[config.mk]
export PLATFORM = ihp-sg13g2
export DESIGN_NAME = entropy_prng
export DESIGN_NICKNAME = d
export VERILOG_FILES = /design/src/rtl/prng_pkg.sv /design/src/rtl/lfsr_absorb.sv /design/src/rtl/entropy_prng.sv
export SDC_FILE = /design/constraint.sdc
export NUM_CORES = 1
export LEC_CHECK = 0
export BUFFER_PORTS_ARGS = -buffer_cell sg13g2_buf_2
export CAP_MARGIN = 5
export CORE_ASPECT_RATIO = 1.2
export CORE_MARGIN = 24
export CORE_UTILIZATION = 24
export CTS_BUF_LIST = sg13g2_buf_4 sg13g2_buf_8 sg13g2_buf_16
export CTS_CLUSTER_DIAMETER = 120
export CTS_CLUSTER_SIZE = 6
export DETAILED_ROUTE_END_ITERATION = 7
export GPL_TIMING_DRIVEN = 0
export SETUP_SLACK_MARGIN = 0.05
export SLEW_MARGIN = 25
export SYNTH_ARGS = -nofsm -noshare
export SYNTH_HDL_FRONTEND = slang
export SYNTH_SLANG_ARGS = --single-unit
[constraint.sdc]
create_clock -name clk -period 1.1 [get_ports clk]
set_clock_uncertainty 0.15 [all_clocks]
set_input_delay 0 -clock clk [delete_from_list [all_inputs] [get_ports clk]]
set_output_delay 0 -clock clk [all_outputs]
set_load 0.02 [all_outputs]
[src/rtl/prng_pkg.sv]
// Shared definitions for the entropy-mixing PRNG: default constants, FSM
// encoding and the Galois LFSR step with entropy injection and zero-lock guard.
package prng_pkg;

  localparam int unsigned LFSR_MAX_W = 64;

  localparam int unsigned DEF_WIDTH = 16;
  localparam logic [15:0] DEF_TAPS  = 16'h002D;
  localparam logic [15:0] DEF_SEED  = 16'hACE1;

  typedef enum logic [1:0] {
    ST_WARMUP   = 2'd0,
    ST_READY    = 2'd1,
    ST_RECHARGE = 2'd2
  } prng_state_e;

  // Operates on a LFSR_MAX_W container so any WIDTH up to 64 can share it;
  // bits above width are masked off and must be ignored by the caller.
  function automatic logic [LFSR_MAX_W-1:0] lfsr_step(
    input logic [LFSR_MAX_W-1:0] s,
    input logic                  e_bit,
    input logic [LFSR_MAX_W-1:0] taps,
    input logic [LFSR_MAX_W-1:0] seed,
    input int unsigned           width
  );
    logic [LFSR_MAX_W-1:0] mask;
    logic [LFSR_MAX_W-1:0] t;
    logic                  fb;
    mask = (LFSR_MAX_W'(1) << width) - LFSR_MAX_W'(1);
    fb   = |(s & (LFSR_MAX_W'(1) << (width - 1)));
    t    = ((s << 1) ^ (fb ? taps : '0) ^ LFSR_MAX_W'(e_bit)) & mask;
    return (t == '0) ? (seed & mask) : t;
  endfunction

endpackage

[src/rtl/lfsr_absorb.sv]
// LFSR state register: absorbs one entropy bit per cycle, with reseed load
// and zero-lock protection on both the step and the reseed value.
module lfsr_absorb
  import prng_pkg::*;
#(
  parameter int               WIDTH = DEF_WIDTH,
  parameter logic [WIDTH-1:0] TAPS  = WIDTH'(DEF_TAPS),
  parameter logic [WIDTH-1:0] SEED  = WIDTH'(DEF_SEED)
) (
  input  logic             clk,
  input  logic             rst,
  input  logic             e_bit,
  input  logic             reseed,
  input  logic [WIDTH-1:0] reseed_word,
  output logic [WIDTH-1:0] s_next
);

  logic [WIDTH-1:0] s;

  assign s_next = WIDTH'(lfsr_step(LFSR_MAX_W'(s), e_bit, LFSR_MAX_W'(TAPS),
                                   LFSR_MAX_W'(SEED), WIDTH));

  // The e_bit of a reseed cycle is intentionally dropped.
  always_ff @(posedge clk or posedge rst) begin
    if (rst) begin
      s <= SEED;
    end else if (reseed) begin
      s <= (reseed_word == '0) ? SEED : reseed_word;
    end else begin
      s <= s_next;
    end
  end

endmodule

[src/rtl/entropy_prng.sv]
// Per-lane PRNG: wraps the entropy-absorbing LFSR with warm-up/recharge
// pacing and a registered valid/ready word output.
module entropy_prng
  import prng_pkg::*;
#(
  parameter int               WIDTH  = DEF_WIDTH,
  parameter logic [WIDTH-1:0] TAPS   = WIDTH'(DEF_TAPS),
  parameter logic [WIDTH-1:0] SEED   = WIDTH'(DEF_SEED),
  parameter int               WARMUP = 16,
  parameter int               GAP    = 4
) (
  input  logic             clk,
  input  logic             rst,
  input  logic             e_bit,
  input  logic             reseed,
  input  logic [WIDTH-1:0] reseed_word,
  output logic             rnd_valid,
  input  logic             rnd_ready,
  output logic [WIDTH-1:0] rnd_word,
  output logic             warm
);

  localparam int CNT_MAX = (WARMUP > GAP) ? WARMUP : GAP;
  localparam int CNT_W   = (CNT_MAX > 1) ? $clog2(CNT_MAX) : 1;
  localparam logic [CNT_W-1:0] WARM_LAST = CNT_W'(WARMUP - 1);
  localparam logic [CNT_W-1:0] GAP_LAST  = CNT_W'(GAP - 1);

  prng_state_e      state, state_nx;
  logic [CNT_W-1:0] cnt, cnt_nx;
  logic             valid_nx, warm_nx;
  logic [WIDTH-1:0] word_nx;
  logic [WIDTH-1:0] s_next;

  lfsr_absorb #(
    .WIDTH (WIDTH),
    .TAPS  (TAPS),
    .SEED  (SEED)
  ) u_lfsr (
    .clk         (clk),
    .rst         (rst),
    .e_bit       (e_bit),
    .reseed      (reseed),
    .reseed_word (reseed_word),
    .s_next      (s_next)
  );

  always_ff @(posedge clk or posedge rst) begin
    if (rst) begin
      state     <= ST_WARMUP;
      cnt       <= '0;
      rnd_valid <= 1'b0;
      rnd_word  <= '0;
      warm      <= 1'b0;
    end else begin
      state     <= state_nx;
      cnt       <= cnt_nx;
      rnd_valid <= valid_nx;
      rnd_word  <= word_nx;
      warm      <= warm_nx;
    end
  end

  // Reseed overrides everything; a transfer in the same cycle is simply
  // treated as done because the consumer already sampled rnd_word.
  always_comb begin
    state_nx = state;
    cnt_nx   = cnt;
    valid_nx = rnd_valid;
    word_nx  = rnd_word;
    warm_nx  = warm;
    if (reseed) begin
      state_nx = ST_WARMUP;
      cnt_nx   = '0;
      valid_nx = 1'b0;
      warm_nx  = 1'b0;
    end else begin
      case (state)
        ST_WARMUP: begin
          if (cnt == WARM_LAST) begin
            word_nx  = s_next;
            valid_nx = 1'b1;
            warm_nx  = 1'b1;
            cnt_nx   = '0;
            state_nx = ST_READY;
          end else begin
            cnt_nx = cnt + CNT_W'(1);
          end
        end
        ST_READY: begin
          if (rnd_ready) begin
            valid_nx = 1'b0;
            cnt_nx   = '0;
            state_nx = ST_RECHARGE;
          end
        end
        ST_RECHARGE: begin
          if (cnt == GAP_LAST) begin
            word_nx  = s_next;
            valid_nx = 1'b1;
            cnt_nx   = '0;
            state_nx = ST_READY;
          end else begin
            cnt_nx = cnt + CNT_W'(1);
          end
        end
        default: begin
          state_nx = ST_WARMUP;
          cnt_nx   = '0;
          valid_nx = 1'b0;
        end
      endcase
    end
  end

endmodule

==> results.py, run 1 <==
metrics = {
    "floorplan": {
        "row_count": 33,
        "dieArea_sq_um": 27630,
        "tap_cells": 0,
        "initial_core_util_pct": 24.95,
        "die_height_microns": 177.3,
        "core_area_sq_um": 13410,
        "io_pins": 39,
        "die_w_microns": 155.8,
    },
    "grt": {
        "grtUsagemetal3_pct": 6.037,
        "gr-max-usage-layer": "Metal2",
        "grt_use_total_pct": 3.919,
        "metal4_usage_pct": 0,
        "grt-ovfl-total": 0,
        "grt_pass1_wl_mm": 11.65,
        "grt_max_degree": 9,
        "antenna_found_initial": 0,
        "grt_pass1_vias": 1810,
        "grt_util_metal2_pct": 10.09,
    },
    "clock_tree": {
        "tritoncts": "done",
        "root_buffer": "buf_4",
        "cts_buffers": 9,
        "clk_latency_ns": 0.23,
        "h-tree-depth": 3,
        "clk_transition_reported_paths_ns": 0.04,
        "cts.sinks": 39,
        "clock_path_buffers": 2,
    },
    "drt": {
        "dr.pass1.iters": 4,
        "wl_per_cell_microns": 25.97,
        "wl_mm": 7.896,
        "ant_nets": 0,
        "first_iter_violations": 74,
        "drc": 0,
        "vias": 1713,
        "via_per_inst": 5.635,
    },
    "sta": {
        "slew_headroom_pct": 90.36,
        "max_freq_mhz": 829.7,
        "period_share_pct": 109.6,
        "whs_ns": 0.04576,
        "drv_slew": 0,
        "rsz0062_at_grt": "yes",
        "hold_viol_final": 0,
        "drv_fanout": 0,
        "fin_ws_ns": -0.1052,
        "worst_pin_slew_ns": 0.2416,
        "finalCriticalPeriod_ns": 1.205,
        "finalSetupViolCount": 17,
    },
    "power": {
        "power.density_nw_per_um2": 602.7,
        "ir_drop_v": 0.002671,
        "finalPower_uw": 2903,
        "leakage_uw": 0.5672,
    },
    "worst_setup_path": {
        "reg2reg_depth": 6,
        "crit_fanout": 4,
        "crit_start": "u_lfsr.s[8]",
        "cp-endpoint": "u_lfsr.s[6]",
        "worst_ep_arrival_time_ns": 1.17,
        "reg2reg_to": "u_lfsr.s[6]",
        "r2r_setup_slack_ns": -0.11,
        "crit_path_end_kind": "register",
        "required_ns": 1.06,
        "critPathLaunchType": "register",
        "timing.rr.start": "u_lfsr.s[8]",
        "path_class": "register to register",
    },
    "outcome": {
        "violations": "setup timing",
        "status": "finished with violations",
    },
    "finish": {
        "diodes": 0,
        "num-nets-final": 321,
        "synthToLayoutAreaGrowth_pct": 43.98,
        "layout-drive-gt1-share_pct": 30.26,
    },
    "place": {
        "dp_hpwl_mm": 5.554,
        "io_buffers": 37,
        "place_congestion": 0.4859,
    },
    "yosys": {
        "ys.flop_type": "dfrbpq_1",
        "syn_nets": 203,
        "yosysWarningCount": 1,
        "syn_inst": 182,
        "ys_seq_area_share_pct": 57.11,
        "synth_seq_cells": 39,
        "syn_area_per_cell_sq_um": 18.38,
        "synth_area_sq_um": 3346,
        "ys_types": 28,
    },
    "run": {
        "maxCapViolCount": 0,
    },
    "min_path": {
        "hp-class": "input pin to async pin",
    },
}
[Yosys cell counts, drive strengths merged (2+ instances only)]
| cell type | instances | area (sq um) |
|---|---|---|
| nor2b | 5 | 45.36 |
| nor4 | 8 | 108.9 |
| a22oi | 10 | 108.5 |
| inv | 16 | 87.09 |
| nand3b | 9 | 114.3 |
| nand2 | 7 | 54.43 |
| o21ai | 25 | 226.8 |
| mux2 | 8 | 148.8 |
| a21oi | 3 | 27.22 |
| or2 | 9 | 81.65 |
| and2 | 2 | 18.14 |
| nor2 | 7 | 50.80 |
| nand3 | 2 | 18.14 |
| xnor2 | 2 | 29.03 |
| nand2b | 4 | 36.29 |
| buf | 10 | 107.0 |
| nand4 | 4 | 43.55 |
| nor3 | 8 | 72.58 |
| dfrbpq | 39 | 1911 |
[power breakdown]
part,switching (uW),internal (uW)
Clock,332,316
Combinational,119,151
Sequential,35.6,1950
Total,487,2420
[worst max-delay path, cell delays in order, from the launching register on]
cell and delay, ns:
dfrbpq_2 0.20, nor4_2 0.14, nand4_1 0.16, buf_1 0.11, nor4_2 0.13, buf_2 0.14
o21ai_1 0.07
[worst min path at each step]
stage	slack, ns	end	start	cells past startpoint
after global routing	0.04	u_lfsr.s[2]	reseed	5
after detailed placement	0.04	u_lfsr.s[2]	reseed_word[2]	3
after CTS	-0.04	rnd_word[0]	e_bit	4
after global placement	0.04	u_lfsr.s[2]	reseed_word[2]	3
final	0.05	u_lfsr.s[9]	rst	4
after floorplan	-0.05	u_lfsr.s[12]	reseed_word[12]	2
[area by class of cell]
| class | instances | area (sq um) |
|---|---|---|
| Fill cell | 857 | 8595 |
| Clock inverter | 6 | 32.66 |
| Sequential cell | 39 | 1929 |
| Multi-Input combinational cell | 117 | 1294 |
| Clock buffer | 9 | 130.6 |
| Buffer | 10 | 177.8 |
| Inverter | 16 | 87.09 |
| Timing Repair Buffer | 107 | 1167 |
[flip-flops by register name, indices dropped and copies added, names as in the netlist]
name / count
cnt: 4
rnd_word: 16
state: 2
u_lfsr.s: 16
warm: 1
[metal layers]
metal,share of wire [%],up-vias,wire [microns]
Metal3,43,28,3433
Metal1,-,911,-
Metal5,0,-,0
Metal2,55,774,4317
Metal4,1.8,0,144
[placed cells by master, fill, tap and decap left out, types with 4 or more instances in the layout]
cell           count
inv_1             22
buf_2             46
buf_8              6
buf_1             36
nor4_2             4
dfrbpq_2          10
dlygate4sd3_1     23
nor4_1             4
o21ai_1           25
mux2_1             6
nor2_2             4
a22oi_1           10
nand2_1            6
nand4_1            4
or2_1              8
buf_4             11
nor3_1             8
dfrbpq_1          29
nand2b_1           4
nand3b_1           9
[through the flow]
step                setup TNS (ns)  std cells  utilization (%)  instance area, sq um  setup slack [ns]
finish                      -1.501        304            35.92                  4817           -0.1052
global route                -3.304        304            35.92                  4817           -0.2318
CTS                        -0.9354        294            34.47                  4623          -0.08133
detailed placement          -3.675        232            28.34                  3801           -0.2297
global placement            -11.18        219            27.64                  3707           -0.2420
floorplan                -0.006785        182                -                  3371        -0.0009693
[kinds of logic after synthesis]
| kind of cell | synth area share, % |
|---|---|
| AOI/OAI and AO/OA | 11.22 |
| xor gates and xnor gates | 1.302 |
| buffers and inverters | 5.803 |
| DFF | 57.11 |
| muxes | 4.447 |
| and+or+nand+nor | 20.12 |
[timing repair]
item                                    4_1_cts  5_1_grt
endpoints found under the hold margin        26        2
endpoints found under the setup margin       26       30
gates resized for setup                      21       16
hold buffers                                 24        1
setup buffers                                23        9
pin swaps                                    19       15
(Power assumes the default switching activity.)
==> run 2: changes to the inputs <==
clock period = 1 ns   (was 1.1 ns; I/O delays follow)
==> run 2 against run 1 <==
- the run still ends with setup timing unresolved
- largest cell class unchanged
- first-iteration DRC count rose by 1.4%
- worst setup slack lost 0.15 ns
- sequential power rose by 11%
- routed wire length shrank 4.6%
- core utilization fell by 0.30 points
==> results.py, run 2 (synthesized netlist as in run 1, its figures left out) <==
metrics = {
    "outcome": {
        "status": "finished with violations",
        "violations": "setup timing",
    },
    "grt": {
        "antenna_found_initial": 0,
        "grt_use_total_pct": 3.876,
        "grt_max_degree": 9,
        "grt_pass1_vias": 1751,
        "grt_pass1_wl_mm": 11.79,
        "grt-ovfl-total": 0,
    },
    "finish": {
        "layout_commonest_cell": "buf_2",
        "top_regs": "rnd_word x16, u_lfsr.s x16, cnt x4",
        "nFillCells": 882,
        "num-nets-final": 312,
        "synthToLayoutAreaGrowth_pct": 42.79,
        "seq_area_sq_um": 1932,
        "layout-drive-gt1-share_pct": 30.07,
        "final_core_util_pct": 35.62,
        "layout_common_cells": "buf_2 (42), buf_1 (31), dfrbpq_1 (27)",
        "diodes": 0,
        "multiInputGateArea_sq_um": 1268,
    },
    "power": {
        "p_clk_share_pct": 22.4,
        "swShare_pct": 16.45,
        "power.density_nw_per_um2": 664.1,
        "leakage_uw": 0.5690,
        "seq_power_share_pct": 68.9,
        "ir_drop_v": 0.003518,
        "power_frac_comb_pct": 8.7,
        "power.internal_uw": 2650,
        "p_sw_uw": 522.0,
    },
    "worst_setup_path": {
        "path_delay_family": "simple AND/OR/NAND/NOR gates",
        "crit_fanout": 8,
        "cp_slowest_stage_delay_ns": 0.21,
        "required_ns": 0.94,
        "slowest_stage": "or4_2",
        "crit_path_end_kind": "register",
        "worst_ep_arrival_time_ns": 1.20,
        "path_class": "register to register",
        "timing.rr.start": "u_lfsr.s[9]",
        "crit_start": "u_lfsr.s[9]",
        "r2r_setup_slack_ns": -0.25,
        "critPathLaunchType": "register",
        "path_buf_inv": 2,
        "path_cells": "nor4_2 > nand4_1 > buf_1 > or4_2 > buf_8 > a22oi_1",
    },
    "drt": {
        "wl_per_cell_microns": 25.45,
        "drc": 0,
        "wl_mm": 7.533,
        "dr.pass1.iters": 4,
        "wl_metal2_mm": 4.107,
        "route.metal4.wl_microns": 47,
        "first_iter_violations": 75,
        "ant_nets": 0,
        "metal3_length_mm": 3.379,
        "via_per_inst": 5.544,
        "vias": 1641,
    },
    "sta": {
        "max_freq_mhz": 798.9,
        "slew_headroom_pct": 90.70,
        "finalSetupViolCount": 25,
        "drv_fanout": 0,
        "period_share_pct": 125.2,
        "fin_ws_ns": -0.2517,
        "whs_ns": 0.0002965,
        "drv_slew": 0,
        "worst_pin_slew_ns": 0.2333,
        "rsz0062_at_grt": "yes",
        "hold_viol_final": 0,
        "finalCriticalPeriod_ns": 1.252,
    },
    "clock_tree": {
        "clk_latency_ns": 0.23,
        "root_buffer": "buf_4",
        "cts.sinks": 39,
        "cts_buffers": 9,
        "clock_path_buffers": 2,
        "h-tree-depth": 3,
        "clk_transition_reported_paths_ns": 0.04,
        "tritoncts": "done",
    },
    "min_path": {
        "hold_start": "reseed",
        "hp-class": "input pin to register",
    },
    "floorplan": {
        "dieArea_sq_um": 27630,
        "row_count": 33,
        "io_pins": 39,
        "die_w_microns": 155.8,
        "initial_core_util_pct": 24.95,
        "tap_cells": 0,
        "die_height_microns": 177.3,
        "core_area_sq_um": 13410,
    },
    "place": {
        "place_congestion": 0.4868,
        "io_buffers": 37,
        "dp_hpwl_mm": 5.445,
    },
    "run": {
        "maxCapViolCount": 0,
    },
}
==> run 2: power by group through the flow <==
stage | Sequential, uW | Combinational [uW] | Clock [uW]
CTS | 2180 | 274 | 726
floorplan | 2190 | 129 | 0
global route | 2190 | 303 | 791
finish | 2190 | 275 | 711
detailed placement | 2210 | 204 | 0
global placement | 2210 | 191 | 0
==> run 2: worst paths after layout <==
path	endpoint	cells after the start
worst min-delay path	cnt[3]	5
min in group asynchronous	u_lfsr.s[9]	4
worst max-delay path	rnd_word[0]	6
max in group asynchronous	u_lfsr.s[8]	5
worst min register to register	warm	2
worst max register to register	rnd_word[0]	6
==> run 2: timing repair <==
item,in CTS,in global routing
pin swaps,20,11
hold buffers,22,0
cloned,0,0
setup endpoints to repair,29,29
resized for setup,21,9
setup buffers,23,3
endpoints found under the hold margin,26,0
==> run 2: final cells by class <==
class,count,share of cell area (%)
inverter,16,1.861
sequential,39,40.45
buffer,10,3.760
timing repair buffer,98,23.85
multi-input combinational,117,26.55
clock inverter,7,0.7976
clock buffer,9,2.735
==> run 2: routing by layer <==
| metal | track usage (%) | vias up | part of all wire (%) |
|---|---|---|---|
| Metal4 | 0 | 0 | 0.62 |
| Metal1 | - | 895 | - |
| Metal3 | 6.101 | 23 | 45 |
| Metal2 | 9.810 | 723 | 55 |
| Metal5 | 0 | - | 0 |
==> run 2: metrics by stage <==
| step | power (uW) | setup WS (ns) | instance area (sq um) | TNS, ns | std cells |
|---|---|---|---|---|---|
| final | 3173 | -0.2517 | 4777 | -4.378 | 296 |
| after global routing | 3286 | -0.3023 | 4777 | -5.893 | 296 |
| after CTS | 3183 | -0.1880 | 4672 | -3.378 | 293 |
| after detailed placement | 2412 | -0.3405 | 3819 | -6.451 | 232 |
| after global placement | 2399 | -0.2532 | 3725 | -4.152 | 219 |
| after floorplan | 2323 | -0.1010 | 3389 | -1.527 | 182 |
==> run 2: worst reg2reg max path: stages (launching register included) <==
cell and delay [ns]:
dfrbpq_2 0.19, nor4_2 0.14, nand4_1 0.14, buf_1 0.10, or4_2 0.21, buf_8 0.09, a22oi_1 0.09
==> run 3: changes to the inputs <==
CORE_MARGIN = 35   (was 24)
MAX_ROUTING_LAYER = Metal4   (was unset)
==> run 3 against run 2 <==
- first-iteration DRC count up 31%
- critical path type unchanged
- routed wire length increased by 8.8%
- the run still ends with setup timing unresolved
- sequential share of layout area is 0.39 points higher
- critical path depth did not move
- fmax increased by 3.4%
- non-clock buffer count unchanged
- sequential power about the same
- final cell count fell by 0.34%
==> results.py, run 3 (synthesized netlist as in run 1, its figures left out) <==
metrics = {
    "sta": {
        "finalCriticalPeriod_ns": 1.211,
        "rsz0062_at_grt": "yes",
        "worst_pin_slew_ns": 0.2436,
        "finalSetupViolCount": 25,
        "slew_headroom_pct": 90.28,
        "drv_slew": 0,
        "fin_ws_ns": -0.2111,
        "period_share_pct": 121.1,
        "finalSetupTns_ns": -3.652,
        "drv_fanout": 0,
        "max_freq_mhz": 825.7,
        "hold_viol_final": 0,
    },
    "finish": {
        "top_regs": "rnd_word x16, u_lfsr.s x16, cnt x4",
        "stdcell_count": 295,
        "synthToLayoutAreaGrowth_pct": 41.43,
        "diodes": 0,
        "seq_area_sq_um": 1932,
        "layout_commonest_cell": "buf_2",
        "multiInputGateArea_sq_um": 1268,
        "layout_common_cells": "buf_2 (47), buf_1 (28), dfrbpq_1 (27)",
        "num-nets-final": 312,
        "layout-drive-gt1-share_pct": 31.53,
        "design_area_sq_um": 4732,
        "nFillCells": 878,
    },
    "floorplan": {
        "core_area_sq_um": 13410,
        "initial_core_util_pct": 24.95,
        "die_w_microns": 177.8,
        "io_pins": 39,
        "row_count": 33,
        "dieArea_sq_um": 35440,
        "tap_cells": 0,
        "die_height_microns": 199.3,
    },
    "clock_tree": {
        "cts.sinks": 39,
        "clock_path_buffers": 2,
        "root_buffer": "buf_4",
        "clk_transition_reported_paths_ns": 0.04,
        "clk_latency_ns": 0.23,
        "tritoncts": "done",
        "cts_buffers": 9,
        "h-tree-depth": 3,
    },
    "grt": {
        "grt_pass1_vias": 1770,
        "grt_use_total_pct": 4.474,
        "antenna_found_initial": 0,
        "grt_max_degree": 9,
        "grt-ovfl-total": 0,
        "grt_pass1_wl_mm": 12.29,
    },
    "power": {
        "leakage_uw": 0.5715,
        "ir_drop_v": 0.003723,
        "power.density_nw_per_um2": 669.5,
        "finalPower_uw": 3168,
    },
    "worst_setup_path": {
        "path_cells": "nor4_2 > nand4_1 > buf_1 > or4_2 > buf_8 > a22oi_1",
        "critPathLaunchType": "register",
        "r2r_setup_slack_ns": -0.21,
        "path_buf_inv": 2,
        "path_delay_family": "simple AND/OR/NAND/NOR gates",
        "slowest_stage": "or4_2",
        "crit_path_end_kind": "register",
        "worst_ep_arrival_time_ns": 1.16,
        "path_class": "register to register",
        "required_ns": 0.94,
        "crit_fanout": 8,
        "cp_slowest_stage_delay_ns": 0.21,
    },
    "drt": {
        "wl_per_cell_microns": 27.78,
        "first_iter_violations": 98,
        "dr.pass1.iters": 4,
        "drc": 0,
        "vias": 1678,
        "wl_mm": 8.195,
        "via_per_inst": 5.688,
        "ant_nets": 0,
    },
    "min_path": {
        "hp-class": "input pin to register",
    },
    "place": {
        "io_buffers": 37,
        "place_congestion": 0.6266,
        "place_area_sq_um": 3819,
        "dp_hpwl_mm": 6.033,
        "dp.cells": 232,
        "dpl_worst_slack_ns": -0.3473,
    },
    "outcome": {
        "status": "finished with violations",
        "violations": "setup timing",
    },
    "run": {
        "maxCapViolCount": 0,
    },
}
==> run 3: final cells by class <==
class / count / area share [%]
sequential: 39 / 40.84
multi-input combinational: 117 / 26.80
timing repair buffer: 98 / 23.12
buffer: 10 / 3.796
clock buffer: 9 / 2.761
inverter: 16 / 1.994
clock inverter: 6 / 0.6902
==> run 3: worst register-to-register path, delay by kind of cell, from the launching register on <==
family          cells  stage delay (ns)
simple gates        3             0.46
flops               1             0.20
buf+inv             2             0.19
compound gates      1             0.07
==> run 3: what timing repair did <==
item | 4_1_cts | 5_1_grt
resized for setup | 27 | 7
endpoints found under the setup margin | 29 | 29
pin swaps | 19 | 12
setup buffers | 22 | 4
hold endpoints to repair | 26 | 0
hold buffers | 23 | 0
==> run 3: final timing paths <==
path                                  start            to  cells after the start
worst max register to register  u_lfsr.s[9]  rnd_word[10]                      6
worst min register to register         warm          warm                      2
worst max-delay path            u_lfsr.s[9]  rnd_word[10]                      6
worst min-delay path                 reseed      state[0]                      4
max in group asynchronous               rst   u_lfsr.s[2]                      5
min in group asynchronous               rst   u_lfsr.s[9]                      4
==> run 3: layer usage <==
metal | GRT usage, % | vias up | part of all wire, % | wire (microns)
Metal2 | 8.119 | 763 | 54 | 4394
Metal1 | - | 893 | - | -
Metal3 | 5.131 | 22 | 45 | 3689
Metal5 | - | - | 0 | 0
Metal4 | 0 | 0 | 1.4 | 111
==> run 3: report_power, final <==
part           internal [uW]  switching, uW
sequential              2150           40.6
combinational            153            124
clock                    348            355
==> run 3: per-stage QoR <==
stage	hold WS (ns)	utilization, %
detailed placement	0.02824	28.48
floorplan	-0.05061	-
finish	0.005778	35.28
global placement	0.02852	27.77
CTS	0.03469	34.84
global route	0.006530	35.28
